The PDK used here is ASAP7 with modified .lib files: the timing, capacitance and power values were changed, while the .lef, .gds and wire RC files are unchanged. All results below are for the modified .lib, and differ from what the original PDK gives.

## src/rtl/subset_scanner.sv

```systemverilog
// Raster-scans the full 2^(2*COORD_W) grid, classifying each point against up to
// eight circular sets and counting the points that satisfy the selected combination.
module subset_scanner #(
    parameter int COORD_W  = 4,
    parameter int NUM_SETS = 3
) (
    input  logic                          clk,
    input  logic                          rst,
    input  logic                          en,
    input  logic [NUM_SETS*2*COORD_W-1:0] central,
    input  logic [NUM_SETS*2*COORD_W-1:0] radius_square,
    input  logic [1:0]                    mode,
    output logic                          busy,
    output logic                          hit_valid,
    output logic                          hit,
    output logic [2*COORD_W-1:0]          hit_pos,
    output logic                          valid,
    output logic [2*COORD_W:0]            count
);
    localparam int PW = 2 * COORD_W;
    localparam int DW = PW + 1;
    localparam int SW = NUM_SETS * PW;

    typedef enum logic [1:0] {IDLE, SCAN, DRAIN, DONE} state_t;

    state_t                       state_q, state_d;
    logic [PW-1:0]                p_q, p_d;
    logic [SW-1:0]                cen_q, cen_d;
    logic [SW-1:0]                rad_q, rad_d;
    logic [1:0]                   mode_q, mode_d;

    logic                         s1_vld_q, s1_vld_d;
    logic [PW-1:0]                s1_pos_q, s1_pos_d;
    logic [NUM_SETS-1:0][PW-1:0]  dx2_q, dx2_d;
    logic [NUM_SETS-1:0][PW-1:0]  dy2_q, dy2_d;

    logic                         hv_q, hv_d;
    logic                         hit_q, hit_d;
    logic [PW-1:0]                hpos_q, hpos_d;
    logic [DW-1:0]                cnt_q, cnt_d;

    logic [NUM_SETS-1:0][COORD_W-1:0] dx_c, dy_c;
    logic [NUM_SETS-1:0][DW-1:0]      dist_c;
    logic [NUM_SETS-1:0]              in_c;
    logic [3:0]                       n_in;
    logic                             others_in;
    logic                             comb_hit;

    // Stage 1: per-set squared axis distances of the point currently being issued
    always_comb begin
        dx_c  = '0;
        dy_c  = '0;
        dx2_d = '0;
        dy2_d = '0;
        for (int unsigned i = 0; i < NUM_SETS; i++) begin
            logic [COORD_W-1:0] cx, cy, px, py;
            cx = cen_q[i*PW+COORD_W +: COORD_W];
            cy = cen_q[i*PW +: COORD_W];
            px = p_q[PW-1:COORD_W];
            py = p_q[COORD_W-1:0];
            dx_c[i]  = (px >= cx) ? (px - cx) : (cx - px);
            dy_c[i]  = (py >= cy) ? (py - cy) : (cy - py);
            dx2_d[i] = PW'(dx_c[i]) * PW'(dx_c[i]);
            dy2_d[i] = PW'(dy_c[i]) * PW'(dy_c[i]);
        end
        s1_vld_d = (state_q == SCAN);
        s1_pos_d = p_q;
    end

    // Stage 2: membership tests and set combination
    always_comb begin
        dist_c    = '0;
        in_c      = '0;
        n_in      = '0;
        others_in = 1'b0;
        for (int unsigned i = 0; i < NUM_SETS; i++) begin
            dist_c[i] = {1'b0, dx2_q[i]} + {1'b0, dy2_q[i]};
            in_c[i]   = (dist_c[i] <= {1'b0, rad_q[i*PW +: PW]});
            n_in      = n_in + 4'(in_c[i]);
            if (i != 0) others_in = others_in | in_c[i];
        end
        case (mode_q)
            2'd0:    comb_hit = (n_in != '0);
            2'd1:    comb_hit = (n_in == 4'(NUM_SETS));
            2'd2:    comb_hit = (n_in == 4'd1);
            default: comb_hit = in_c[0] & ~others_in;
        endcase
    end

    always_comb begin
        state_d = state_q;
        p_d     = p_q;
        cen_d   = cen_q;
        rad_d   = rad_q;
        mode_d  = mode_q;
        cnt_d   = cnt_q;
        hv_d    = s1_vld_q;
        hit_d   = s1_vld_q & comb_hit;
        hpos_d  = s1_pos_q;

        case (state_q)
            IDLE: begin
                if (en) begin
                    state_d = SCAN;
                    p_d     = '0;
                    cen_d   = central;
                    rad_d   = radius_square;
                    mode_d  = mode;
                    cnt_d   = '0;
                end
            end
            SCAN: begin
                p_d = p_q + PW'(1);
                if (p_q == '1) state_d = DRAIN;
            end
            // Leave once the final grid point has reached the output register
            DRAIN: begin
                if (hv_q && (hpos_q == '1)) state_d = DONE;
            end
            DONE: state_d = IDLE;
            default: state_d = IDLE;
        endcase

        if (s1_vld_q && comb_hit) cnt_d = cnt_q + DW'(1);
    end

    always_ff @(posedge clk) begin
        if (rst) begin
            state_q  <= IDLE;
            p_q      <= '0;
            cen_q    <= '0;
            rad_q    <= '0;
            mode_q   <= '0;
            s1_vld_q <= 1'b0;
            s1_pos_q <= '0;
            dx2_q    <= '0;
            dy2_q    <= '0;
            hv_q     <= 1'b0;
            hit_q    <= 1'b0;
            hpos_q   <= '0;
            cnt_q    <= '0;
        end else begin
            state_q  <= state_d;
            p_q      <= p_d;
            cen_q    <= cen_d;
            rad_q    <= rad_d;
            mode_q   <= mode_d;
            s1_vld_q <= s1_vld_d;
            s1_pos_q <= s1_pos_d;
            dx2_q    <= dx2_d;
            dy2_q    <= dy2_d;
            hv_q     <= hv_d;
            hit_q    <= hit_d;
            hpos_q   <= hpos_d;
            cnt_q    <= cnt_d;
        end
    end

    assign busy      = (state_q != IDLE);
    assign valid     = (state_q == DONE);
    assign hit_valid = hv_q;
    assign hit       = hit_q;
    assign hit_pos   = hpos_q;
    assign count     = cnt_q;

endmodule

```

## config.mk

```make
export PLATFORM = asap7
export DESIGN_NAME = subset_scanner
export DESIGN_NICKNAME = d
export VERILOG_FILES = /design/src/rtl/subset_scanner.sv
export SDC_FILE = /design/constraint.sdc
export NUM_CORES = 1
export LEC_CHECK = 0
export BUFFER_PORTS_ARGS = -buffer_cell BUFx2_ASAP7_75t_R
export CAP_MARGIN = 5
export CORE_ASPECT_RATIO = 1.25
export CORE_MARGIN = 1.5
export CORE_UTILIZATION = 60
export CORNER = WC
export DETAILED_ROUTE_END_ITERATION = 16
export GPL_ROUTABILITY_DRIVEN = 0
export PLACE_DENSITY = 0.82
export SETUP_SLACK_MARGIN = 2.0
export SLEW_MARGIN = 20
export SYNTH_ARGS = -nofsm -noshare
export SYNTH_HDL_FRONTEND = slang
export SYNTH_SLANG_ARGS = --single-unit
export TNS_END_PERCENT = 10
export WC_NLDM_LIB_FILES = /design/modified/asap7sc7p5t_AO_RVT_SS_nldm_211120.lib /design/modified/asap7sc7p5t_INVBUF_RVT_SS_nldm_220122.lib /design/modified/asap7sc7p5t_OA_RVT_SS_nldm_211120.lib /design/modified/asap7sc7p5t_SIMPLE_RVT_SS_nldm_211120.lib /design/modified/asap7sc7p5t_SEQ_RVT_SS_nldm_220123.lib
```

## constraint.sdc

```tcl
# times in ps, capacitances in fF
create_clock -name clk -period 690 [get_ports clk]
set_clock_uncertainty 15 [all_clocks]
set_input_delay 103.5 -clock clk [delete_from_list [all_inputs] [get_ports clk]]
set_output_delay 103.5 -clock clk [all_outputs]
set_load 2 [all_outputs]
```

## asap7_excerpts/config.mk

```make
# Some lines of asap7/config.mk
# A value set with ?= is a default, which the design's own settings replace.
export DONT_USE_CELLS          = *x1p*_ASAP7* *xp*_ASAP7*
export DONT_USE_CELLS          += SDF* ICG*
export MIN_ROUTING_LAYER       ?= M2
export MIN_CLK_ROUTING_LAYER   ?= M4
export MAX_ROUTING_LAYER       ?= M7
```

## asap7_excerpts/tech.lef

```lef
# Some lines of asap7/lef/asap7_tech_1x_201209.lef
LAYER M2
  TYPE ROUTING ;
  DIRECTION HORIZONTAL ;
  WIDTH 0.018 ;
  PITCH 0.045 0.036 ;
END M2
LAYER M3
  TYPE ROUTING ;
  DIRECTION VERTICAL ;
  PITCH 0.036 ;
  WIDTH 0.018 ;
END M3
LAYER M4
  TYPE ROUTING ;
  DIRECTION HORIZONTAL ;
  PITCH 0.048 ;
  WIDTH 0.024 ;
END M4
LAYER M5
  TYPE ROUTING ;
  DIRECTION VERTICAL ;
  PITCH 0.048 ;
  WIDTH 0.024 ;
END M5
LAYER M6
  TYPE ROUTING ;
  DIRECTION HORIZONTAL ;
  PITCH 0.064 ;
  WIDTH 0.032 ;
END M6
LAYER M7
  TYPE ROUTING ;
  DIRECTION VERTICAL ;
  PITCH 0.064 ;
  WIDTH 0.032 ;
  TYPE ROUTING ;
  DIRECTION VERTICAL ;
END M7
# Some lines of asap7/lef/asap7sc7p5t_28_R_1x_220121a.lef
SITE asap7sc7p5t
  CLASS CORE ;
  SIZE 0.054 BY 0.270 ;
END asap7sc7p5t
```

## asap7_excerpts/setRC.tcl

```tcl
# Some lines of asap7/setRC.tcl
# Resistance in kohm and capacitance in fF, per um of wire. Final timing uses extracted values instead.
set_layer_rc -layer M2 -resistance 4.62311E-02 -capacitance 1.84542E-01
set_layer_rc -layer M3 -resistance 3.63251E-02 -capacitance 1.53955E-01
set_layer_rc -layer M4 -resistance 2.03083E-02 -capacitance 1.89434E-01
set_layer_rc -layer M5 -resistance 1.93005E-02 -capacitance 1.71593E-01
set_layer_rc -layer M6 -resistance 1.18619E-02 -capacitance 1.76146E-01
set_layer_rc -layer M7 -resistance 1.25311E-02 -capacitance 1.47030E-01
set_wire_rc -signal -resistance 3.23151E-02 -capacitance 1.73323E-01
set_wire_rc -clock -resistance 5.13971E-02 -capacitance 1.44549E-01
```

## asap7_excerpts/modified/cells.lib

```liberty
/* modified .lib (not the original values) */
/* Excerpt of the modified library that the flow read. Cells: for some kinds of gate, the type with
   the most instances after synthesis (run 1). It also covers part of the worst setup path after
   synthesis (run 1). Some of that path's arcs have their delay table, with only the index points
   near the path's slews and loads. Where several tables fit an arc's edges, the slowest sets its
   delay; tables that set no delay on this path are left out. Further tables are examples, with
   their first few index points only. Units and nominal conditions, the same in each file, are given
   once. Everything else is left out. */
/* /design/modified/asap7sc7p5t_AO_RVT_SS_nldm_211120.lib (modified) */
library (asap7sc7p5t_AO_RVT_SS_nldm_211120) {
  delay_model : table_lookup;
  capacitive_load_unit (1,ff);
  leakage_power_unit : "1pW";
  time_unit : "1ps";
  voltage_unit : "1V";
  input_threshold_pct_fall : 50;
  input_threshold_pct_rise : 50;
  nom_voltage : 0.63;
  output_threshold_pct_fall : 50;
  output_threshold_pct_rise : 50;
  slew_lower_threshold_pct_fall : 10;
  slew_lower_threshold_pct_rise : 10;
  slew_upper_threshold_pct_fall : 90;
  slew_upper_threshold_pct_rise : 90;
  lu_table_template (delay_template_7x7_x1) {
    variable_1 : input_net_transition;
    variable_2 : total_output_net_capacitance;
  }
  cell (AO21x1_ASAP7_75t_R) {
    area : 0.08748;
    leakage_power () {
      value : 2505.04;
    }
    pin (Y) {
      direction : output;
      function : "(A1 * A2) + (B)";
      timing () {
        related_pin : "A1";
        timing_sense : positive_unate;
        timing_type : combinational;
        cell_rise (delay_template_7x7_x1) {
          index_1 ("5, 10");
          index_2 ("0.72, 1.44, 2.88");
          values ( \
            "19.8696, 24.0977, 31.8876", \
            "20.8864, 25.117, 32.9058" \
          );
        }
      }
    }
    pin (A1) {
      direction : input;
      capacitance : 0.499071;
    }
    pin (A2) {
      direction : input;
      capacitance : 0.512404;
    }
    pin (B) {
      direction : input;
      capacitance : 0.513267;
    }
  }
}
/* /design/modified/asap7sc7p5t_INVBUF_RVT_SS_nldm_220122.lib (modified) */
library (asap7sc7p5t_INVBUF_RVT_SS_nldm_211120) {
  lu_table_template (delay_template_7x7_x1) {
    variable_1 : input_net_transition;
    variable_2 : total_output_net_capacitance;
  }
  cell (BUFx2_ASAP7_75t_R) {
    area : 0.0729;
    leakage_power () {
      value : 1999.05;
    }
    pin (Y) {
      direction : output;
      function : "A";
    }
    pin (A) {
      direction : input;
      capacitance : 0.643255;
    }
  }
  cell (BUFx4f_ASAP7_75t_R) {
    area : 0.11664;
    pin (Y) {
      direction : output;
      function : "A";
      timing () {
        related_pin : "A";
        timing_sense : positive_unate;
        timing_type : combinational;
        cell_rise (delay_template_7x7_x1) {
          index_1 ("10, 20");
          index_2 ("2.88, 5.76");
          values ( \
            "15.7358, 19.0448", \
            "18.1182, 21.4208" \
          );
        }
      }
    }
    pin (A) {
      direction : input;
      capacitance : 1.20474;
    }
  }
  cell (INVx1_ASAP7_75t_R) {
    area : 0.04374;
    leakage_power () {
      value : 1018.31;
    }
    pin (Y) {
      direction : output;
      function : "!A";
      timing () {
        related_pin : "A";
        timing_sense : negative_unate;
        timing_type : combinational;
        cell_rise (delay_template_7x7_x1) {
          index_1 ("5, 10, 20, 40");
          index_2 ("0.72, 1.44");
          values ( \
            "6.65714, 9.79761", \
            "7.84269, 11.0048", \
            "10.1907, 13.4193", \
            "13.5124, 17.9736" \
          );
        }
      }
    }
    pin (A) {
      direction : input;
      capacitance : 0.538252;
    }
  }
}
/* /design/modified/asap7sc7p5t_OA_RVT_SS_nldm_211120.lib (modified) */
library (asap7sc7p5t_OA_RVT_SS_nldm_211120) {
  lu_table_template (delay_template_7x7_x1) {
    variable_1 : input_net_transition;
    variable_2 : total_output_net_capacitance;
  }
  power_lut_template (power_template_7x7_x1) {
    variable_1 : input_transition_time;
    variable_2 : total_output_net_capacitance;
  }
  cell (OA211x2_ASAP7_75t_R) {
    area : 0.11664;
    leakage_power () {
      value : 3030.37;
    }
    pin (Y) {
      direction : output;
      function : "(A1 * B * C) + (A2 * B * C)";
      internal_power () {
        related_pin : "C";
        when : "(!A1 * A2 * B)";
        rise_power (power_template_7x7_x1) {
          index_1 ("5, 10, 20");
          index_2 ("1.44, 2.88");
          values ( \
            "0.108153, 0.110987", \
            "0.107644, 0.110487", \
            "0.106749, 0.109817" \
          );
        }
      }
    }
    pin (A1) {
      direction : input;
      capacitance : 0.629;
    }
    pin (A2) {
      direction : input;
      capacitance : 0.66915;
    }
    pin (B) {
      direction : input;
      capacitance : 0.507269;
    }
    pin (C) {
      direction : input;
      capacitance : 0.521467;
    }
  }
  cell (OA31x2_ASAP7_75t_R) {
    area : 0.2187;
    pin (Y) {
      direction : output;
      function : "(A1 * B1) + (A2 * B1) + (A3 * B1)";
      timing () {
        related_pin : "B1";
        timing_sense : positive_unate;
        timing_type : combinational;
        when : "(A1 * !A2 * !A3)";
        cell_rise (delay_template_7x7_x1) {
          index_1 ("10, 20");
          index_2 ("2.88, 5.76, 11.52");
          values ( \
            "25.3485, 31.02, 41.3054", \
            "26.7665, 32.4388, 42.7182" \
          );
        }
      }
    }
    pin (A1) {
      direction : input;
      capacitance : 1.1414;
    }
    pin (A2) {
      direction : input;
      capacitance : 1.14732;
    }
    pin (A3) {
      direction : input;
      capacitance : 1.39569;
    }
    pin (B1) {
      direction : input;
      capacitance : 0.64796;
    }
  }
}
/* /design/modified/asap7sc7p5t_SIMPLE_RVT_SS_nldm_211120.lib (modified) */
library (asap7sc7p5t_SIMPLE_RVT_SS_nldm_211120) {
  lu_table_template (delay_template_7x7_x1) {
    variable_1 : input_net_transition;
    variable_2 : total_output_net_capacitance;
  }
  power_lut_template (power_template_7x7_x1) {
    variable_1 : input_transition_time;
    variable_2 : total_output_net_capacitance;
  }
  cell (AND2x2_ASAP7_75t_R) {
    area : 0.08748;
    leakage_power () {
      value : 3545.78;
    }
    pin (Y) {
      direction : output;
      function : "(A * B)";
    }
    pin (A) {
      direction : input;
      capacitance : 0.411696;
    }
    pin (B) {
      direction : input;
      capacitance : 0.451157;
    }
  }
  cell (AND3x1_ASAP7_75t_R) {
    area : 0.08748;
    pin (Y) {
      direction : output;
      function : "(A * B * C)";
      timing () {
        related_pin : "B";
        timing_sense : positive_unate;
        timing_type : combinational;
        cell_rise (delay_template_7x7_x1) {
          index_1 ("10, 20");
          index_2 ("0.72, 1.44");
          values ( \
            "26.5502, 31.0313", \
            "28.3947, 32.8594" \
          );
        }
      }
    }
    pin (A) {
      direction : input;
      capacitance : 0.504775;
    }
    pin (B) {
      direction : input;
      capacitance : 0.470242;
    }
    pin (C) {
      direction : input;
      capacitance : 0.469516;
    }
  }
  cell (FAx1_ASAP7_75t_R) {
    area : 0.20412;
    pin (CON) {
      direction : output;
      function : "(!A * !B) + (!A * !CI) + (!B * !CI)";
    }
    pin (SN) {
      direction : output;
      function : "(A * B * !CI) + (A * !B * CI) + (!A * B * CI) + (!A * !B * !CI)";
      timing () {
        related_pin : "CI";
        timing_sense : positive_unate;
        timing_type : combinational;
        when : "(A * !B)";
        cell_rise (delay_template_7x7_x1) {
          index_1 ("10, 20");
          index_2 ("0.72, 1.44, 2.88");
          values ( \
            "28.484, 39.5474, 61.4196", \
            "30.1639, 41.2023, 63.0812" \
          );
        }
      }
    }
    pin (A) {
      direction : input;
      capacitance : 1.88319;
    }
    pin (B) {
      direction : input;
      capacitance : 2.06054;
    }
    pin (CI) {
      direction : input;
      capacitance : 1.56363;
    }
  }
  cell (MAJx2_ASAP7_75t_R) {
    area : 0.13122;
    leakage_power () {
      value : 4654.82;
    }
    pin (Y) {
      direction : output;
      function : "(A * B) + (A * C) + (B * C)";
    }
    pin (A) {
      direction : input;
      capacitance : 0.622586;
    }
    pin (B) {
      direction : input;
      capacitance : 1.17178;
    }
    pin (C) {
      direction : input;
      capacitance : 0.988536;
    }
  }
  cell (NAND2x1_ASAP7_75t_R) {
    area : 0.08748;
    leakage_power () {
      value : 1060.7;
    }
    pin (Y) {
      direction : output;
      function : "(!A) + (!B)";
      timing () {
        related_pin : "A";
        timing_sense : negative_unate;
        timing_type : combinational;
        cell_rise (delay_template_7x7_x1) {
          index_1 ("5, 10, 20");
          index_2 ("0.72, 1.44, 2.88");
          values ( \
            "11.926, 15.7076, 23.1114", \
            "13.236, 17.05, 24.4845", \
            "16.0545, 19.8454, 27.2802" \
          );
        }
      }
      internal_power () {
        related_pin : "B";
        rise_power (power_template_7x7_x1) {
          index_1 ("5, 10");
          index_2 ("0.72, 1.44");
          values ( \
            "0.0944487, 0.097403", \
            "0.0905697, 0.0942688" \
          );
        }
      }
    }
    pin (A) {
      direction : input;
      capacitance : 1.16537;
    }
    pin (B) {
      direction : input;
      capacitance : 1.1648;
    }
  }
  cell (NOR2x1_ASAP7_75t_R) {
    area : 0.08748;
    leakage_power () {
      value : 1568.93;
    }
    pin (Y) {
      direction : output;
      function : "(!A * !B)";
      timing () {
        related_pin : "A";
        timing_sense : negative_unate;
        timing_type : combinational;
        cell_rise (delay_template_7x7_x1) {
          index_1 ("5, 10, 20");
          index_2 ("0.72, 1.44");
          values ( \
            "7.94848, 10.599", \
            "8.87878, 11.549", \
            "10.4893, 13.1794" \
          );
        }
      }
    }
    pin (A) {
      direction : input;
      capacitance : 1.00602;
    }
    pin (B) {
      direction : input;
      capacitance : 1.02255;
    }
  }
  cell (OR2x2_ASAP7_75t_R) {
    area : 0.08748;
    leakage_power () {
      value : 3899.71;
    }
    pin (Y) {
      direction : output;
      function : "(A) + (B)";
    }
    pin (A) {
      direction : input;
      capacitance : 0.449382;
    }
    pin (B) {
      direction : input;
      capacitance : 0.46248;
    }
  }
  cell (OR2x6_ASAP7_75t_R) {
    area : 0.17496;
    pin (Y) {
      direction : output;
      function : "(A) + (B)";
      timing () {
        related_pin : "A";
        timing_sense : positive_unate;
        timing_type : combinational;
        cell_fall (delay_template_7x7_x1) {
          index_1 ("20, 40");
          index_2 ("2.88, 5.76, 11.52");
          values ( \
            "37.0028, 40.7873, 46.8229", \
            "42.4389, 46.2152, 52.2392" \
          );
        }
      }
    }
    pin (A) {
      direction : input;
      capacitance : 0.901898;
    }
    pin (B) {
      direction : input;
      capacitance : 0.888306;
    }
  }
  cell (XNOR2x1_ASAP7_75t_R) {
    area : 0.17496;
    pin (Y) {
      direction : output;
      function : "(A * B) + (!A * !B)";
      timing () {
        related_pin : "A";
        timing_sense : positive_unate;
        timing_type : combinational;
        when : "B";
        cell_fall (delay_template_7x7_x1) {
          index_1 ("10, 20");
          index_2 ("0.72, 1.44, 2.88");
          values ( \
            "21.3743, 23.9687, 28.8303", \
            "23.9044, 26.5468, 31.5736" \
          );
        }
      }
    }
    pin (A) {
      direction : input;
      capacitance : 1.5742;
    }
    pin (B) {
      direction : input;
      capacitance : 1.58417;
    }
  }
  cell (XNOR2x2_ASAP7_75t_R) {
    area : 0.16038;
    leakage_power () {
      value : 3509.56;
    }
    pin (Y) {
      direction : output;
      function : "(A * B) + (!A * !B)";
    }
    pin (A) {
      direction : input;
      capacitance : 1.01948;
    }
    pin (B) {
      direction : input;
      capacitance : 0.970434;
    }
  }
}
/* /design/modified/asap7sc7p5t_SEQ_RVT_SS_nldm_220123.lib (modified) */
library (asap7sc7p5t_SEQ_RVT_SS_nldm_220123) {
  lu_table_template (delay_template_7x7) {
    variable_1 : input_net_transition;
    variable_2 : total_output_net_capacitance;
  }
  power_lut_template (passive_power_template_7x1) {
    variable_1 : input_transition_time;
  }
  cell (DFFHQNx1_ASAP7_75t_R) {
    area : 0.2916;
    leakage_power () {
      value : 3463.06;
    }
    pin (QN) {
      direction : output;
      function : "IQN";
      timing () {
        related_pin : "CLK";
        timing_sense : non_unate;
        timing_type : rising_edge;
        cell_fall (delay_template_7x7) {
          index_1 ("5, 10");
          index_2 ("1.44, 2.88, 5.76");
          values ( \
            "55.6211, 65.0372, 78.7457", \
            "56.9233, 66.3488, 80.0611" \
          );
        }
      }
    }
    pin (CLK) {
      direction : input;
      capacitance : 0.527033;
      internal_power () {
        when : "(!D * !QN)";
        fall_power (passive_power_template_7x1) {
          index_1 ("5, 10, 20");
          values ( \
            "0.460328, 0.458183, 0.454004" \
          );
        }
      }
    }
    pin (D) {
      direction : input;
      capacitance : 0.619177;
    }
    ff (IQN,IQNN) {
      clocked_on : "CLK";
      next_state : "!D";
    }
  }
}
```

The following results are with the modified .lib, not the original.
== After elaboration in Yosys (flattened, before gate mapping) ==
Index checks and enable logic that the tools add are counted.
Storage, ports and cells
  input port bits: 53
  flip-flop bits (word level): 136
Cells by class
  equal/unequal tests: 12
  bitwise operators: 4
  magnitude comparators: 9
  muxes and demuxes: 16
  multipliers: 6
  reductions and logical operators: 13
  add/sub/neg operators: 19
Operators by type and width (count)
  4-bit by 4-bit multiplier with 8-bit output: 6
  4-bit subtractor: 12
  8-bit by 8-bit adder with 9-bit output: 3
  9-bit by 8-bit less-or-equal comparator with 1-bit output: 3
  9-bit 2-to-1 mux: 3
  4-bit greater-or-equal comparator: 6
  4-bit 2-to-1 mux: 6
  8-bit == test, second input constant: 2
  8-bit one-hot mux with 2 select lines: 1
  9-bit by 1-bit adder with 9-bit output, second input constant: 1
  8-bit by 1-bit adder with 8-bit output, second input constant: 1
  8-bit 2-to-1 mux: 1
  2-bit one-hot mux with 4 select lines: 1
  2-bit nonzero test: 4
  2-bit == test, second input constant: 3
  2-bit 2-to-1 mux: 3
  2-bit AND reduction: 3
  2-bit by 1-bit == test with 1-bit output, second input constant: 2
  2-bit logical NOT: 2
  2-bit inequality test, second input constant: 2
  4-bit nonzero test: 1
  2-bit by 1-bit adder with 3-bit output: 1
  3-bit by 1-bit == test with 1-bit output, second input constant: 1
  3-bit by 2-bit == test with 1-bit output, second input constant: 1
  other kinds (8): 10

== Logic depth before layout (Yosys ltp) ==
Gate-level depths: netlist (run 1).
  depth in word-level cells: 9
  mapped depth: 19
  depth with buffers taken out: 17

== Worst setup path before layout (run 1) ==
No wires, ideal clock.
  path type: reg-to-reg
  start: register dy2_q[18] (netlist bit)
  end: register cnt_q[2] (netlist: count[2])
  path buffers: 2
  setup time: 19.2 ps
  arrival time: 510.5 ps
  path slack: 145.3 ps
  data required time: 655.8 ps
  cell stages (with the launch flop): 20
  cell sequence: DFFHQNx1 -> OR2x6 -> XNOR2x1 -> OR2x2 -> OA211x2 -> OR3x1 -> OA211x2 -> OAI22x1 -> OA211x2 -> BUFx4f -> FAx1 -> INVx1 -> OA211x2 -> INVx1 -> OA21x2 -> OR2x2 -> OA31x2 -> BUFx12f -> AND3x1 -> OA21x2
On the way
  longest elaborated chain between the ends: 9
  elaborated cells between the ends (all ways): 15
Ends and longest elaborated chain
  start: declaration: RTL line 35  | logic [NUM_SETS-1:0][PW-1:0] dy2_q, dy2_d;
  start signal: assignment: RTL line 151  | dy2_q <= dy2_d;
  8-bit by 8-bit adder with 9-bit output *: RTL line 77  | dist_c[i] = {1'b0, dx2_q[i]} + {1'b0, dy2_q[i]};
  9-bit by 8-bit less-or-equal comparator with 1-bit output *: RTL line 78  | in_c[i] = (dist_c[i] <= {1'b0, rad_q[i*PW +: PW]});
  branches (longest 3 deep; another with 2-bit by 1-bit adder with 3-bit output)
  1-bit one-hot mux with 3 select lines *: RTL line 82  | case (mode_q)
  1-bit logical AND *: RTL line 124  | if (s1_vld_q && comb_hit) cnt_d = cnt_q + DW'(1);
  2-bit nonzero test (no line)
  2-bit AND reduction (no line)
  end signal: assignment: RTL line 155  | cnt_q <= cnt_d;
  end: declaration: RTL line 40  | logic [DW-1:0] cnt_q, cnt_d;
Every way passes the cells marked *.
A chain may end at the register's enable or synchronous reset.

== Worst setup path after layout (run 1) ==
  start: register dx2_q[11] (netlist bit)
  end: register cnt_q[5] (netlist: count[5])
On the way
  longest elaborated chain between the ends: 9
  elaborated cells between the ends (all ways): 16
Ends and longest elaborated chain
  start: declaration: RTL line 34  | logic [NUM_SETS-1:0][PW-1:0] dx2_q, dx2_d;
  start signal: assignment: RTL line 136  | dx2_q <= '0;
  start signal: assignment: RTL line 150  | dx2_q <= dx2_d;
  8-bit by 8-bit adder with 9-bit output *: RTL line 77
  9-bit by 8-bit less-or-equal comparator with 1-bit output *: RTL line 78
  1-bit by 1-bit adder with 2-bit output / 1-bit OR (equally long branches): RTL line 79, 80
  2-bit by 1-bit adder with 3-bit output / 1-bit NOT (equally long branches): RTL line 79, 86
  3-bit by 1-bit == test with 1-bit output, or another cell as far along: RTL line 85  | 2'd2: comb_hit = (n_in == 4'd1);
  1-bit one-hot mux with 3 select lines *: RTL line 82
  1-bit logical AND *: RTL line 124
  2-bit nonzero test (no line)
  2-bit AND reduction (no line)
Mark *: on every way between the ends. The rest lies on a longest branch, timed or not.

== The excerpt's cells in the synthesized netlist (run 1) ==
Instances and area
  DFFHQNx1: count 130, area of all instances 37.908 sq um
  NAND2x1: count 80, area of all instances 6.998 sq um
  INVx1: count 75, area of all instances 3.280 sq um
  OA211x2: count 66, area of all instances 7.698 sq um
  NOR2x1: count 52, area of all instances 4.549 sq um
  XNOR2x2: count 43, area of all instances 6.896 sq um
  AND2x2: count 38, area of all instances 3.324 sq um
  OR2x2: count 38, area of all instances 3.324 sq um
  MAJx2: count 35, area of all instances 4.593 sq um
  AND3x1: count 35, area of all instances 3.062 sq um
  BUFx2: count 33, area of all instances 2.406 sq um
  AO21x1: count 30, area of all instances 2.624 sq um
  XNOR2x1: count 3, area of all instances 0.525 sq um
  OA31x2: count 1, area of all instances 0.219 sq um
  FAx1: count 1, area of all instances 0.204 sq um
  OR2x6: count 1, area of all instances 0.175 sq um
  BUFx4f: count 1, area of all instances 0.117 sq um
  types not in the excerpt (23): count 141, area of all instances 17.613 sq um
  total: count 803, area of all instances 105.515 sq um

== Cell delays on the worst setup path before layout (run 1) ==
No wires, ideal clock.
Start of the path
  path type: reg-to-reg
  clock arrival at the launching flip-flop: 0.0 ps
Arc by arc
  DFFHQNx1: timing arc CLK -> QN, edges rise -> fall, input slew 0.0 ps, load 2.03 fF, arc delay 58.1 ps, output arrival 58.1 ps
  OR2x6: timing arc A -> Y, edges fall -> fall, input slew 33.2 ps, load 2.90 fF, arc delay 40.6 ps, output arrival 98.8 ps
  XNOR2x1: timing arc A -> Y, edges fall -> fall, input slew 15.8 ps, load 0.91 fF, arc delay 23.5 ps, output arrival 122.3 ps
  OR2x2: timing arc B -> Y, edges fall -> fall, input slew 14.9 ps, load 0.51 fF, arc delay 29.6 ps, output arrival 151.9 ps
  OA211x2: timing arc C -> Y, edges fall -> fall, input slew 11.4 ps, load 1.20 fF, arc delay 29.9 ps, output arrival 181.7 ps
  OR3x1: timing arc B -> Y, edges fall -> fall, input slew 12.3 ps, load 1.21 fF, arc delay 41.6 ps, output arrival 223.3 ps
  OA211x2: timing arc C -> Y, edges fall -> fall, input slew 20.7 ps, load 1.56 fF, arc delay 32.4 ps, output arrival 255.7 ps
  OAI22x1: timing arc A2 -> Y, edges fall -> rise, input slew 13.3 ps, load 0.67 fF, arc delay 9.2 ps, output arrival 264.9 ps
  OA211x2: timing arc A2 -> Y, edges rise -> rise, input slew 19.2 ps, load 1.20 fF, arc delay 21.3 ps, output arrival 286.2 ps
  BUFx4f: timing arc A -> Y, edges rise -> rise, input slew 11.1 ps, load 3.40 fF, arc delay 16.6 ps, output arrival 302.8 ps
  FAx1: timing arc CI -> SN, edges rise -> rise, input slew 11.5 ps, load 0.54 fF, arc delay 26.0 ps, output arrival 328.8 ps
  INVx1: timing arc A -> Y, edges rise -> fall, input slew 27.6 ps, load 1.83 fF, arc delay 14.6 ps, output arrival 343.3 ps
  OA211x2: timing arc A2 -> Y, edges fall -> fall, input slew 16.4 ps, load 0.54 fF, arc delay 25.3 ps, output arrival 368.6 ps
  INVx1: timing arc A -> Y, edges fall -> rise, input slew 10.5 ps, load 0.74 fF, arc delay 8.1 ps, output arrival 376.7 ps
  OA21x2: timing arc B -> Y, edges rise -> rise, input slew 10.0 ps, load 1.20 fF, arc delay 16.8 ps, output arrival 393.5 ps
  OR2x2: timing arc B -> Y, edges rise -> rise, input slew 9.3 ps, load 0.65 fF, arc delay 21.0 ps, output arrival 414.5 ps
  OA31x2: timing arc B1 -> Y, edges rise -> rise, input slew 11.2 ps, load 6.53 fF, arc delay 32.6 ps, output arrival 447.1 ps
  BUFx12f: timing arc A -> Y, edges rise -> rise, input slew 29.6 ps, load 10.06 fF, arc delay 20.5 ps, output arrival 467.6 ps
  AND3x1: timing arc B -> Y, edges rise -> rise, input slew 12.4 ps, load 0.71 fF, arc delay 26.9 ps, output arrival 494.5 ps
  OA21x2: timing arc A1 -> Y, edges rise -> rise, input slew 15.2 ps, load 0.62 fF, arc delay 16.0 ps, output arrival 510.5 ps
At the end point
  arrival time: 510.5 ps
  data required time: 655.8 ps
  path slack: 145.3 ps

The following results are with the modified .lib, not the original.
==> Flow_metrics.wiki, run 1 <==
{| class="wikitable"
! Metric !! Value
|-
| Floorplan core area || ~170 µm²
|-
| CTS max path bufs || 2
|-
| Most prevalent standard cell on the critical path || AO221x1_ASAP7_75t_R
|-
| Nets || about 900
|-
| Post-route clock period utilization || 0.813
|-
| Adder-cell share of the synthesized area || 0.0455
|-
| Highest achievable clock rate || 1780 MHz
|-
| Series of cell instances along the critical path || AOI22x1 -> AO221x1 -> AO21x1 -> AO221x1 -> OA211x2 -> AO221x1 -> OAI21x1 -> FAx1 -> INVx1 -> OA211x2 -> INVx1 -> OA21x2 -> OR2x2 -> OA31x2 -> AND3x1 -> OA21x2
|-
| DIE WIDTH || between 10 and 15 µm
|-
| Clock Latency Late Sink || between 80 and 90 ps
|-
| Standard-cell row count || 54
|-
| Highest metal used || M5
|-
| Starting density of the core || 0.612
|-
| Global-route wire length before repair || about 2900 µm
|-
| Number of sinks handled by clock tree synthesis || between 100 and 150
|-
| Worst setup slack before clock tree synthesis || 133 ps
|-
| Design Area, Final || 116 µm²
|-
| Number of fill cells || 862
|-
| Cell count after placement || 950
|-
| Most common cell in the synthesized netlist || DFFHQNx1_ASAP7_75t_R
|-
| Port bufs || 73
|-
| Number of detailed-routing iterations run before antenna repair || 5
|-
| Top delay family on crit path || compound AO/OA/AOI/OAI gates
|-
| Vias || between 6000 and 7000
|-
| Final std cells w/o fill || just under 1000
|-
| Total setup violations reported at the end of the flow || 0
|-
| DR WL M4 || 120 µm
|-
| CTS tree || done
|-
| Number of clock buffers inserted by TritonCTS || 17
|-
| Number of buffer and inverter stages on the critical path || 2
|-
| Number of maximum-capacitance constraint violations || 0
|-
| Layout overhead on the synthesized area || 9.83%
|-
| Gates resized, CTS repair || 0
|-
| Gr ovfl total || 0
|-
| Combinational family with the most area after synthesis || simple AND/OR/NAND/NOR gates
|-
| Final standard cell utilization of the core || 0.672
|-
| Most instantiated cells after synthesis || DFFHQNx1_ASAP7_75t_R (130), NAND2x1_ASAP7_75t_R (80), INVx1_ASAP7_75t_R (75)
|-
| Die footprint || approximately 260 µm²
|-
| Post-route ant nets || 0
|-
| Placed instance area || ~110 µm²
|-
| Slowest CP cell || DFFHQNx1_ASAP7_75t_R
|-
| Largest net degree at the start of global routing || 95
|-
| Largest cells by area after synthesis || DFFHQNx1_ASAP7_75t_R (36%), OA211x2_ASAP7_75t_R (7.3%), NAND2x1_ASAP7_75t_R (6.6%)
|-
| Most used DFF post-synth || DFFHQNx1_ASAP7_75t_R
|-
| Post-synthesis simple-gate area fraction || 0.234
|-
| Routed wire length on M3 || 951 µm
|-
| Peak per-stage delay on the critical path || roughly 80 ps
|-
| Hold buffer count at cts || 0
|-
| Boundary Pins || 74
|-
| Ant. Diodes || 0
|-
| Shortest clock period the worst path allows after layout || roughly 560 ps
|-
| Lkg Pwr || around 1800 nW
|-
| Arr. time, crit path || 610 ps
|-
| Worst-case vdd ir drop || 0.00214 V
|-
| Final setup slack of the worst path || 129 ps
|-
| Clock Pin Slew Worst Setup and Hold Paths || 15 ps
|-
| WL per Instance || 1.81 µm
|-
| Post-synthesis sequential area ratio || 0.359
|-
| Unrepaired setup endpoints after global routing || no
|-
| Level count of the clock H-tree || 4
|-
| Layout cell share with drive strength beyond 1 || 0.448
|-
| WP data required || around 740 ps
|-
| Synthesized area || ~110 µm²
|-
| Final max-slew violation count || 0
|-
| GRT Util Overall || 0.0823
|-
| Ys Warns || 1
|-
| Number of register bits inferred by synthesis || between 100 and 150
|-
| Average cell area after synthesis || 0.131 µm²
|-
| Cell accounting for the most synthesized area || DFFHQNx1_ASAP7_75t_R
|-
| Post-DP HPWL || approximately 1400 µm
|-
| Number of buffers added for setup after CTS || 0
|-
| Number of global-route vias before repair || between 6000 and 7000
|-
| Area fraction in compound gates after synthesis || 0.193
|-
| Result of the run || completed
|-
| Share of async-settable or async-resettable flops after synthesis || 0
|-
| Library cells used by synthesis || 40
|-
| Total power density per cell area || roughly 4400 nW/µm²
|-
| Maximum net fanout on the critical path || 18
|-
| Gate count after technology mapping || 803
|-
| Type of origin of the critical path || flip-flop
|-
| Drt total wl || 1770 µm
|-
| Yosys top cell area share || 0.359
|-
| Number of DRC markers after the initial detailed-route iteration || around 180
|-
| Overall die height || roughly 18 µm
|-
| Hold Path Class || in -> reg
|-
| Worst slew slack as a fraction of its limit || 0.197
|-
| Element type at the critical path end || flip-flop
|-
| Xor/xnor cell area share of the yosys netlist || 0.108
|-
| Root cell of the clock tree || BUFx4_ASAP7_75t_R
|-
| M2 wire length || around 660 µm
|-
| Average via count per standard cell || 6.86
|-
| Kind of critical path || reg -> reg
|-
| Post-route setup TNS || 0 ps
|-
| Hold Violations, Final || 0
|-
| Residual DRC || 0
|-
| Transition time at the pin with the least slew margin || between 200 and 300 ps
|-
| Post-synth net total || 857
|}
[power breakdown]
| part | internal (mW) | switching, mW | leakage, nW |
|---|---|---|---|
| sequential | 0.200 | 0.0138 | 383 |
| clock | 0.0811 | 0.0789 | 96.8 |
| combinational | 0.0641 | 0.0724 | 1340 |
| total | 0.345 | 0.165 | 1820 |
[state kept, by name (all words and copies together) (netlist names)]
signal / cells
rad_q: 24
hit_valid: 1
dy2_q: 21
hpos_d: 8
hv_d: 1
state_q: 2
hit_pos: 8
cen_q: 24
mode_q: 2
hit: 1
dx2_q: 21
count: 9
p_q: 8
[routing by layer]
metal  track usage  vias up
M1               -     2812
M2           0.162     3606
M3           0.185      253
M4          0.0281       46
M5          0.0228        0
M6               0        0
M7               0        -
[logic make-up after synthesis]
group / after synthesis
AO/OA/AOI/OAI: 176
buffers and inverters: 113
adder cells (fa/ha/maj): 36
XOR/XNOR: 71
flip-flops: 130
AND/OR/NAND/NOR: 277
[worst paths after layout]
| path | from | to | slack [ps] | cells after the start |
|---|---|---|---|---|
| worst max register to register | dx2_q[11] | count[5] | 129 | 16 |
| worst min-delay path | central[6] | cen_q[6] | 32 | 2 |
| worst min register to register | hpos_d[3] | hit_pos[3] | 33 | 1 |
| worst max-delay path | dx2_q[11] | count[5] | 129 | 16 |
[per-stage QoR]
step / hold WS [ps] / total power [mW]
2_1_floorplan: 32.2 / 0.344
3_3_place_gp: 32.9 / 0.352
3_5_place_dp: 32.8 / 0.356
4_1_cts: 29.5 / 0.514
5_1_grt: 27.1 / 0.528
6_report: 31.7 / 0.512
[layout make-up]
| class | instances | area, µm² | share of cell area |
|---|---|---|---|
| multi-input combinational | 560 | 61.3 | 0.529 |
| clock buffer | 17 | 3.37 | 0.0291 |
| tap | 108 | 3.15 | 0.0272 |
| sequential | 130 | 37.9 | 0.327 |
| timing repair buffer | 75 | 5.55 | 0.0479 |
| inverter | 77 | 3.41 | 0.0294 |
| clock inverter | 12 | 1.22 | 0.0106 |
[placed cells by master (no fill, tap or decap), types with 16 or more instances in the layout]
master and n:
OR3x1_ASAP7_75t_R 18, OA211x2_ASAP7_75t_R 66, XNOR2x2_ASAP7_75t_R 43, AND2x2_ASAP7_75t_R 38, INVx1_ASAP7_75t_R 76, XOR2x2_ASAP7_75t_R 25, AO21x1_ASAP7_75t_R 30, NOR2x1_ASAP7_75t_R 52
AND3x1_ASAP7_75t_R 35, BUFx2_ASAP7_75t_R 73, MAJx2_ASAP7_75t_R 35, BUFx10_ASAP7_75t_R 16, NAND2x1_ASAP7_75t_R 80, OA21x2_ASAP7_75t_R 30, DFFHQNx1_ASAP7_75t_R 130, OR2x2_ASAP7_75t_R 38
No activity file was read; power rests on OpenSTA's default activity.
==> run 2, diff against run 1 <==
==> constraint.sdc (replaced) <==
# times in ps, capacitances in fF
create_clock -name clk -period 580 [get_ports clk]
set_clock_uncertainty 15 [all_clocks]
set_input_delay 87 -clock clk [delete_from_list [all_inputs] [get_ports clk]]
set_output_delay 87 -clock clk [all_outputs]
set_load 2 [all_outputs]
The following results are with the modified .lib, not the original.
==> Flow_metrics.wiki, run 2 (synthesized netlist as in run 1, its figures left out) <==
{| class="wikitable"
! Metric !! Value
|-
| Average via count per standard cell || 6.90 (was 6.86)
|-
| Unrepaired setup endpoints after global routing || no (unchanged)
|-
| Global-route wire length before repair || 3030 µm (was 2940 µm)
|-
| GRT Util Overall || 0.0852 (was 0.0823)
|-
| WP data required || 629 ps (was 739 ps)
|-
| Largest net degree at the start of global routing || 95 (unchanged)
|-
| Hold Path Depth || 2 (unchanged)
|-
| Destination of the worst hold path || cen_q[11] (was cen_q[6])
|-
| Die footprint || 265 µm² (unchanged)
|-
| Kind of critical path || reg -> reg (unchanged)
|-
| Switching power total || 0.203 mW (was 0.165 mW)
|-
| CTS tree || done (unchanged)
|-
| Most frequent standard cell in the layout excluding fill and tap cells || DFFHQNx1_ASAP7_75t_R (unchanged)
|-
| Series of cell instances along the critical path || OR2x6 -> XNOR2x1 -> OR2x2 -> OA211x2 -> OR3x1 -> OA211x2 -> OAI22x1 -> OA211x2 -> FAx1 -> INVx1 -> OA211x2 -> INVx1 -> OA21x2 -> OR2x2 -> OA31x2 -> AND3x1 -> OA21x2 (was AOI22x1 -> AO221x1 -> AO21x1 -> AO221x1 -> OA211x2 -> AO221x1 -> OAI21x1 -> FAx1 -> INVx1 -> OA211x2 -> INVx1 -> OA21x2 -> OR2x2 -> OA31x2 -> AND3x1 -> OA21x2)
|-
| Port bufs || 73 (unchanged)
|-
| Depth of the worst register-to-register path || 17 (was 16)
|-
| Number of DRC markers after the initial detailed-route iteration || 187 (was 175)
|-
| Ant. Diodes || 0 (unchanged)
|-
| Shortest clock period the worst path allows after layout || 561 ps (about the same)
|-
| Number of detailed-routing iterations run before antenna repair || 4 (was 5)
|-
| Stages on worst setup path || 17 (was 16)
|-
| Hold Path Class || in -> reg (unchanged)
|-
| Sw Share || 0.328 (was 0.322)
|-
| Part of the power in registers || 0.412 (was 0.419)
|-
| Root cell of the clock tree || BUFx4_ASAP7_75t_R (unchanged)
|-
| Worst Hold Launch || central[11] (was central[6])
|-
| Worst reg2reg path endpoint || count[8] (was count[5])
|-
| Standard-cell row count || 54 (unchanged)
|-
| Worst slew slack as a fraction of its limit || 0.118 (was 0.197)
|-
| Highest achievable clock rate || 1780 MHz (about the same)
|-
| Slack of the worst reg-to-reg path || 19 ps (was 129 ps)
|-
| Number of maximum-capacitance constraint violations || 0 (unchanged)
|-
| Combinational group share of total power || 0.267 (was 0.269)
|-
| Layout cell share with drive strength beyond 1 || 0.451 (was 0.448)
|-
| Top library cells by usage in the layout, fill and taps aside || DFFHQNx1_ASAP7_75t_R (130), NAND2x1_ASAP7_75t_R (80), INVx1_ASAP7_75t_R (76) (unchanged)
|-
| Number of global-route vias before repair || 6662 (was 6513)
|-
| Total setup violations reported at the end of the flow || 0 (unchanged)
|-
| Final std cells w/o fill || 984 (was 979)
|-
| Hold Violations, Final || 0 (unchanged)
|-
| WL per Instance || 1.85 µm (was 1.81 µm)
|-
| Number of fill cells || 862 (unchanged)
|-
| Slowest CP cell || DFFHQNx1_ASAP7_75t_R (unchanged)
|-
| Most prevalent standard cell on the critical path || OA211x2_ASAP7_75t_R (was AO221x1_ASAP7_75t_R)
|-
| Post-route setup TNS || 0 ps (unchanged)
|-
| Peak per-stage delay on the critical path || 63 ps (was 82 ps)
|-
| Critical register-to-register path startpoint || dx2_q[18] (was dx2_q[11])
|-
| Starting density of the core || 0.612 (unchanged)
|-
| Result of the run || completed (unchanged)
|-
| Level count of the clock H-tree || 4 (unchanged)
|-
| Largest registers || cen_q (24), rad_q (24) (unchanged)
|-
| Gates resized, CTS repair || 0 (unchanged)
|-
| Post-DP HPWL || 1390 µm (was 1370 µm)
|-
| Nets || 917 (was 915)
|-
| Overall die height || 17.8 µm (unchanged)
|-
| Total power density per cell area || 5290 nW/µm² (was 4420 nW/µm²)
|-
| Relative contribution of the clock network to total power || 0.321 (was 0.312)
|-
| Cell count after placement || 952 (was 950)
|-
| Top delay family on crit path || compound AO/OA/AOI/OAI gates (unchanged)
|-
| Residual DRC || 0 (unchanged)
|-
| DR WL M4 || 117 µm (was 120 µm)
|-
| Number of sinks handled by clock tree synthesis || 130 (unchanged)
|-
| Clock Latency Late Sink || 83 ps (was 82 ps)
|-
| Worst-case vdd ir drop || 0.00208 V (was 0.00214 V)
|-
| Multi-input gate area in the final layout || 61.3 µm² (unchanged)
|-
| Hold buffer count at cts || 0 (unchanged)
|-
| Transition time at the pin with the least slew margin || 282 ps (was 257 ps)
|-
| Post-route clock period utilization || 0.967 (was 0.813)
|-
| Number of buffer and inverter stages on the critical path || 2 (unchanged)
|-
| DIE WIDTH || 14.9 µm (unchanged)
|-
| Overall Power || 0.618 mW (was 0.512 mW)
|-
| Type of origin of the critical path || flip-flop (unchanged)
|-
| Vias || 6787 (was 6717)
|-
| Drt total wl || 1820 µm (was 1770 µm)
|-
| Boundary Pins || 74 (unchanged)
|-
| Floorplan core area || 172 µm² (unchanged)
|-
| Number of buffers added for setup after CTS || 0 (unchanged)
|-
| Gr ovfl total || 0 (unchanged)
|-
| Post-route ant nets || 0 (unchanged)
|-
| CTS max path bufs || 2 (unchanged)
|-
| Element type at the critical path end || flip-flop (unchanged)
|-
| Number of clock buffers inserted by TritonCTS || 17 (unchanged)
|-
| Layout overhead on the synthesized area || 10.6% (was 9.83%)
|-
| Clock Pin Slew Worst Setup and Hold Paths || 15 ps (about the same)
|-
| Maximum net fanout on the critical path || 18 (unchanged)
|-
| Routed wire length on M3 || 978 µm (was 951 µm)
|-
| Final max-slew violation count || 0 (unchanged)
|-
| Arr. time, crit path || 610 ps (about the same)
|-
| Internal power summed over all cells || 0.413 mW (was 0.345 mW)
|-
| Lkg Pwr || 1830 nW (was 1820 nW)
|-
| M2 wire length || 672 µm (was 657 µm)
|-
| Sequential cell area || 37.9 µm² (unchanged)
|}
[run 2: cell types whose count changed in the layout (fill, tap and decap cells not counted)]
cell | before | now
INVx5_ASAP7_75t_R | 3 | 5
INVx2_ASAP7_75t_R | 1 | 4
BUFx3_ASAP7_75t_R | 0 | 1
CKINVDCx5p33_ASAP7_75t_R | 1 | 3
BUFx5_ASAP7_75t_R | 2 | 1
INVx3_ASAP7_75t_R | 5 | 1
BUFx2_ASAP7_75t_R | 73 | 75
[run 2: how the worst max path moves through the flow]
stage	startpoint	to	slack [ps]
6_report	dx2_q[18]	count[8]	19
4_1_cts	dx2_q[18]	count[5]	21
3_5_place_dp	dx2_q[18]	count[5]	23
5_1_grt	dx2_q[11]	count[4]	8
2_1_floorplan	dy2_q[18]	count[2]	35
3_3_place_gp	dy2_q[18]	count[6]	34
[run 2: worst register-to-register path, delay by kind of cell, from the launching register on]
kind	cells	stage delay (ps)
AND/OR/NAND/NOR	5	174
XOR/XNOR	1	25
AO/OA/AOI/OAI	8	211
flip-flops	1	63
buffers and inverters	2	25
adder cells (fa/ha/maj)	1	29
[run 2: stage by stage]
stage	instance area, µm²	utilization	hold WS, ps	setup WS, ps
2_1_floorplan	106	-	32.2	35.3
3_3_place_gp	111	0.646	33.0	33.8
3_5_place_dp	111	0.646	32.8	23.1
4_1_cts	117	0.677	13.4	21.0
5_1_grt	117	0.677	9.58	8.13
6_report	117	0.677	14.4	18.9
[run 2: cell type report]
| type | instances | share of cell area |
|---|---|---|
| flip-flops and latches | 130 | 0.325 |
| clock buffers | 17 | 0.0289 |
| clock inverters | 15 | 0.0167 |
| multi-input cells | 560 | 0.525 |
| inverters | 77 | 0.0292 |
| well taps | 108 | 0.0270 |
| repair buffers | 77 | 0.0486 |
[run 2: power by group through the flow]
stage,logic (mW),clock network (mW),registers (mW)
6_report,0.165,0.198,0.255
4_1_cts,0.164,0.200,0.255
3_3_place_gp,0.160,0,0.259
2_1_floorplan,0.152,0,0.257
5_1_grt,0.172,0.208,0.256
3_5_place_dp,0.164,0,0.260
[run 2: metal layers]
| layer | part of all wire | GRT usage | vias to the layer above |
|---|---|---|---|
| M1 | - | - | 2817 |
| M2 | 0.37 | 0.169 | 3665 |
| M3 | 0.54 | 0.190 | 253 |
| M4 | 0.064 | 0.0268 | 52 |
| M5 | 0.028 | 0.0249 | 0 |
| M6 | 0 | 0 | 0 |
| M7 | 0 | 0 | - |
==> run 3, diff against run 2 <==
--- a/config.mk
+++ b/config.mk
@@ -13,7 +13,7 @@
 export CORNER = WC
 export DETAILED_ROUTE_END_ITERATION = 16
 export GPL_ROUTABILITY_DRIVEN = 0
-export PLACE_DENSITY = 0.82
+export PLACE_DENSITY = 0.79
 export SETUP_SLACK_MARGIN = 2.0
 export SLEW_MARGIN = 20
 export SYNTH_ARGS = -nofsm -noshare
The following results are with the modified .lib, not the original.
==> Flow_metrics.wiki, run 3 (synthesized netlist as in run 1, its figures left out) <==
{| class="wikitable"
! Metric !! Value
|-
| Result of the run || completed (unchanged)
|-
| Most prevalent standard cell on the critical path || OA211x2_ASAP7_75t_R (unchanged)
|-
| Largest net degree at the start of global routing || 95 (unchanged)
|-
| Post-DP HPWL || 1380 µm (was 1390 µm)
|-
| Depth of the worst register-to-register path || 17 (unchanged)
|-
| Residual DRC || 0 (unchanged)
|-
| Kind of critical path || reg -> reg (unchanged)
|-
| Final max-slew violation count || 0 (unchanged)
|-
| Slowest CP cell || DFFHQNx1_ASAP7_75t_R (unchanged)
|-
| Peak per-stage delay on the critical path || 63 ps (about the same)
|-
| Routed wire length on M3 || 974 µm (was 978 µm)
|-
| Number of buffer and inverter stages on the critical path || 2 (unchanged)
|-
| Nets || 918 (was 917)
|-
| Layout overhead on the synthesized area || 10.7% (was 10.6%)
|-
| Destination of the worst hold path || cen_q[15] (was cen_q[11])
|-
| Standard-cell row count || 54 (unchanged)
|-
| Final setup slack of the worst path || 17.2 ps (was 18.9 ps)
|-
| Final standard cell utilization of the core || 0.677 (about the same)
|-
| Highest achievable clock rate || 1780 MHz (about the same)
|-
| Most frequent standard cell in the layout excluding fill and tap cells || DFFHQNx1_ASAP7_75t_R (unchanged)
|-
| Drt total wl || 1820 µm (about the same)
|-
| Unrepaired setup endpoints after global routing || no (unchanged)
|-
| Post-route setup TNS || 0 ps (unchanged)
|-
| Number of clock buffers inserted by TritonCTS || 17 (unchanged)
|-
| WL per Instance || 1.85 µm (about the same)
|-
| Hold Path Class || in -> reg (unchanged)
|-
| Number of DRC markers after the initial detailed-route iteration || 193 (was 187)
|-
| Clock Pin Slew Worst Setup and Hold Paths || 15 ps (about the same)
|-
| M2 wire length || 692 µm (was 672 µm)
|-
| M3 track demand over resource in global routing || 0.189 (was 0.190)
|-
| Hold Violations, Final || 0 (unchanged)
|-
| Total setup violations reported at the end of the flow || 0 (unchanged)
|-
| WP data required || 631 ps (was 629 ps)
|-
| Switching power total || 0.204 mW (was 0.203 mW)
|-
| Port bufs || 73 (unchanged)
|-
| Global routing M4 resource utilization || 0.0248 (was 0.0268)
|-
| Stages on worst setup path || 17 (unchanged)
|-
| Starting density of the core || 0.612 (unchanged)
|-
| Lkg Pwr || 1830 nW (about the same)
|-
| Number of global-route vias before repair || 6641 (was 6662)
|-
| Critical register-to-register path startpoint || dx2_q[18] (unchanged)
|-
| Transition time at the pin with the least slew margin || 251 ps (was 282 ps)
|-
| Number of detailed-routing iterations run before antenna repair || 4 (unchanged)
|-
| Internal power summed over all cells || 0.413 mW (about the same)
|-
| Top delay family on crit path || compound AO/OA/AOI/OAI gates (unchanged)
|-
| Ant. Diodes || 0 (unchanged)
|-
| Relative contribution of the clock network to total power || 0.322 (was 0.321)
|-
| Slack of the worst reg-to-reg path || 17 ps (was 19 ps)
|-
| Boundary Pins || 74 (unchanged)
|-
| Root cell of the clock tree || BUFx4_ASAP7_75t_R (unchanged)
|-
| Number of sinks handled by clock tree synthesis || 130 (unchanged)
|-
| Arr. time, crit path || 613 ps (was 610 ps)
|-
| Number of maximum-capacitance constraint violations || 0 (unchanged)
|-
| Vias || 6785 (was 6787)
|-
| Post-route clock period utilization || 0.970 (was 0.967)
|-
| Worst-case vdd ir drop || 0.00195 V (was 0.00208 V)
|-
| Top library cells by usage in the layout, fill and taps aside || DFFHQNx1_ASAP7_75t_R (129), NAND2x1_ASAP7_75t_R (80), BUFx2_ASAP7_75t_R (77) (was DFFHQNx1_ASAP7_75t_R (130), NAND2x1_ASAP7_75t_R (80), INVx1_ASAP7_75t_R (76))
|-
| Clock Latency Late Sink || 84 ps (was 83 ps)
|-
| Maximum net fanout on the critical path || 18 (unchanged)
|-
| Global-route wire length before repair || 2990 µm (was 3030 µm)
|-
| CTS max path bufs || 2 (unchanged)
|-
| Average via count per standard cell || 6.89 (was 6.90)
|-
| Die footprint || 265 µm² (unchanged)
|-
| Post-route ant nets || 0 (unchanged)
|-
| Number of fill cells || 849 (was 862)
|-
| Overall die height || 17.8 µm (unchanged)
|-
| Gr ovfl total || 0 (unchanged)
|-
| Worst slew slack as a fraction of its limit || 0.215 (was 0.118)
|-
| Series of cell instances along the critical path || OR2x6 -> XNOR2x1 -> OR2x2 -> OA211x2 -> OR3x1 -> OA211x2 -> OAI22x1 -> OA211x2 -> FAx1 -> INVx1 -> OA211x2 -> INVx1 -> OA21x2 -> OR2x2 -> OA31x2 -> AND3x1 -> OA21x2 (unchanged)
|-
| Overall Power || 0.619 mW (was 0.618 mW)
|-
| Worst reg2reg path endpoint || count[8] (unchanged)
|-
| Part of the power in registers || 0.412 (about the same)
|-
| Final std cells w/o fill || 985 (was 984)
|-
| M2 layer usage reported by global route || 0.170 (was 0.169)
|-
| Worst setup slack before clock tree synthesis || 22.5 ps (was 23.1 ps)
|-
| GRT Util Overall || 0.0844 (was 0.0852)
|-
| CTS tree || done (unchanged)
|-
| Combinational group share of total power || 0.266 (was 0.267)
|-
| Largest registers || cen_q (24), rad_q (24) (unchanged)
|-
| Type of origin of the critical path || flip-flop (unchanged)
|-
| Total power density per cell area || 5300 nW/µm² (was 5290 nW/µm²)
|-
| Sw Share || 0.329 (was 0.328)
|-
| DR WL M4 || 107 µm (was 117 µm)
|-
| Layout cell share with drive strength beyond 1 || 0.453 (was 0.451)
|-
| Shortest clock period the worst path allows after layout || 563 ps (was 561 ps)
|-
| Element type at the critical path end || flip-flop (unchanged)
|-
| Level count of the clock H-tree || 4 (unchanged)
|-
| Cell count after placement || 953 (was 952)
|-
| Floorplan core area || 172 µm² (unchanged)
|-
| DIE WIDTH || 14.9 µm (unchanged)
|-
| Worst Hold Launch || central[15] (was central[11])
|-
| Busiest grt layer || M3 (unchanged)
|-
| Hold Path Depth || 2 (unchanged)
|}
==> run 3: cell count changes in the layout (fill, tap and decap cells not counted) <==
cell,delta
DFFHQNx1_ASAP7_75t_R,-1
BUFx2_ASAP7_75t_R,+2
BUFx3_ASAP7_75t_R,-1
INVx4_ASAP7_75t_R,-1
DFFHQNx2_ASAP7_75t_R,+1
INVx2_ASAP7_75t_R,-1
INVx3_ASAP7_75t_R,+2
==> run 3: through the flow <==
| step | hold WS, ps | instance area (µm²) |
|---|---|---|
| floorplan | 32.2 | 106 |
| global placement | 32.7 | 111 |
| detailed placement | 32.8 | 111 |
| CTS | 13.5 | 117 |
| global route | 8.75 | 117 |
| finish | 13.9 | 117 |
==> run 3: what timing repair did <==
action / 4_1_cts / 5_1_grt
gates resized for setup: 0 / 1
endpoints found under the setup margin: 0 / 4
setup buffers: 0 / 0
hold buffers: 0 / 0
==> run 3: cell type report <==
cell class / count / area (µm²) / share of cell area
multi-input combinational: 560 / 61.3 / 0.525
clock buffer: 17 / 3.37 / 0.0288
inverter: 77 / 3.41 / 0.0292
timing repair buffer: 78 / 5.73 / 0.0491
sequential: 130 / 37.9 / 0.325
tap: 108 / 3.15 / 0.0270
clock inverter: 15 / 1.95 / 0.0167
==> run 3: power groups by stage <==
stage	Sequential, mW	Combinational, mW	Clock [mW]
after floorplan	0.257	0.152	0
after global placement	0.259	0.160	0
after detailed placement	0.260	0.163	0
after CTS	0.255	0.165	0.201
after global routing	0.256	0.172	0.208
final	0.255	0.164	0.199
==> run 3: metal layers <==
layer  vias up  share of wire
M1        2819              -
M2        3651           0.38
M3         256           0.53
M4          59          0.059
M5           0          0.026
M6           0              0
M7           -              0
==> run 3: how the worst max path moves through the flow <==
stage	from	to	slack, ps
5_1_grt	dy2_q[18]	count[8]	4
3_5_place_dp	dx2_q[18]	count[8]	22
3_3_place_gp	dy2_q[18]	count[6]	34
2_1_floorplan	dy2_q[18]	count[2]	35
6_report	dx2_q[18]	count[8]	17
4_1_cts	dx2_q[18]	count[8]	14
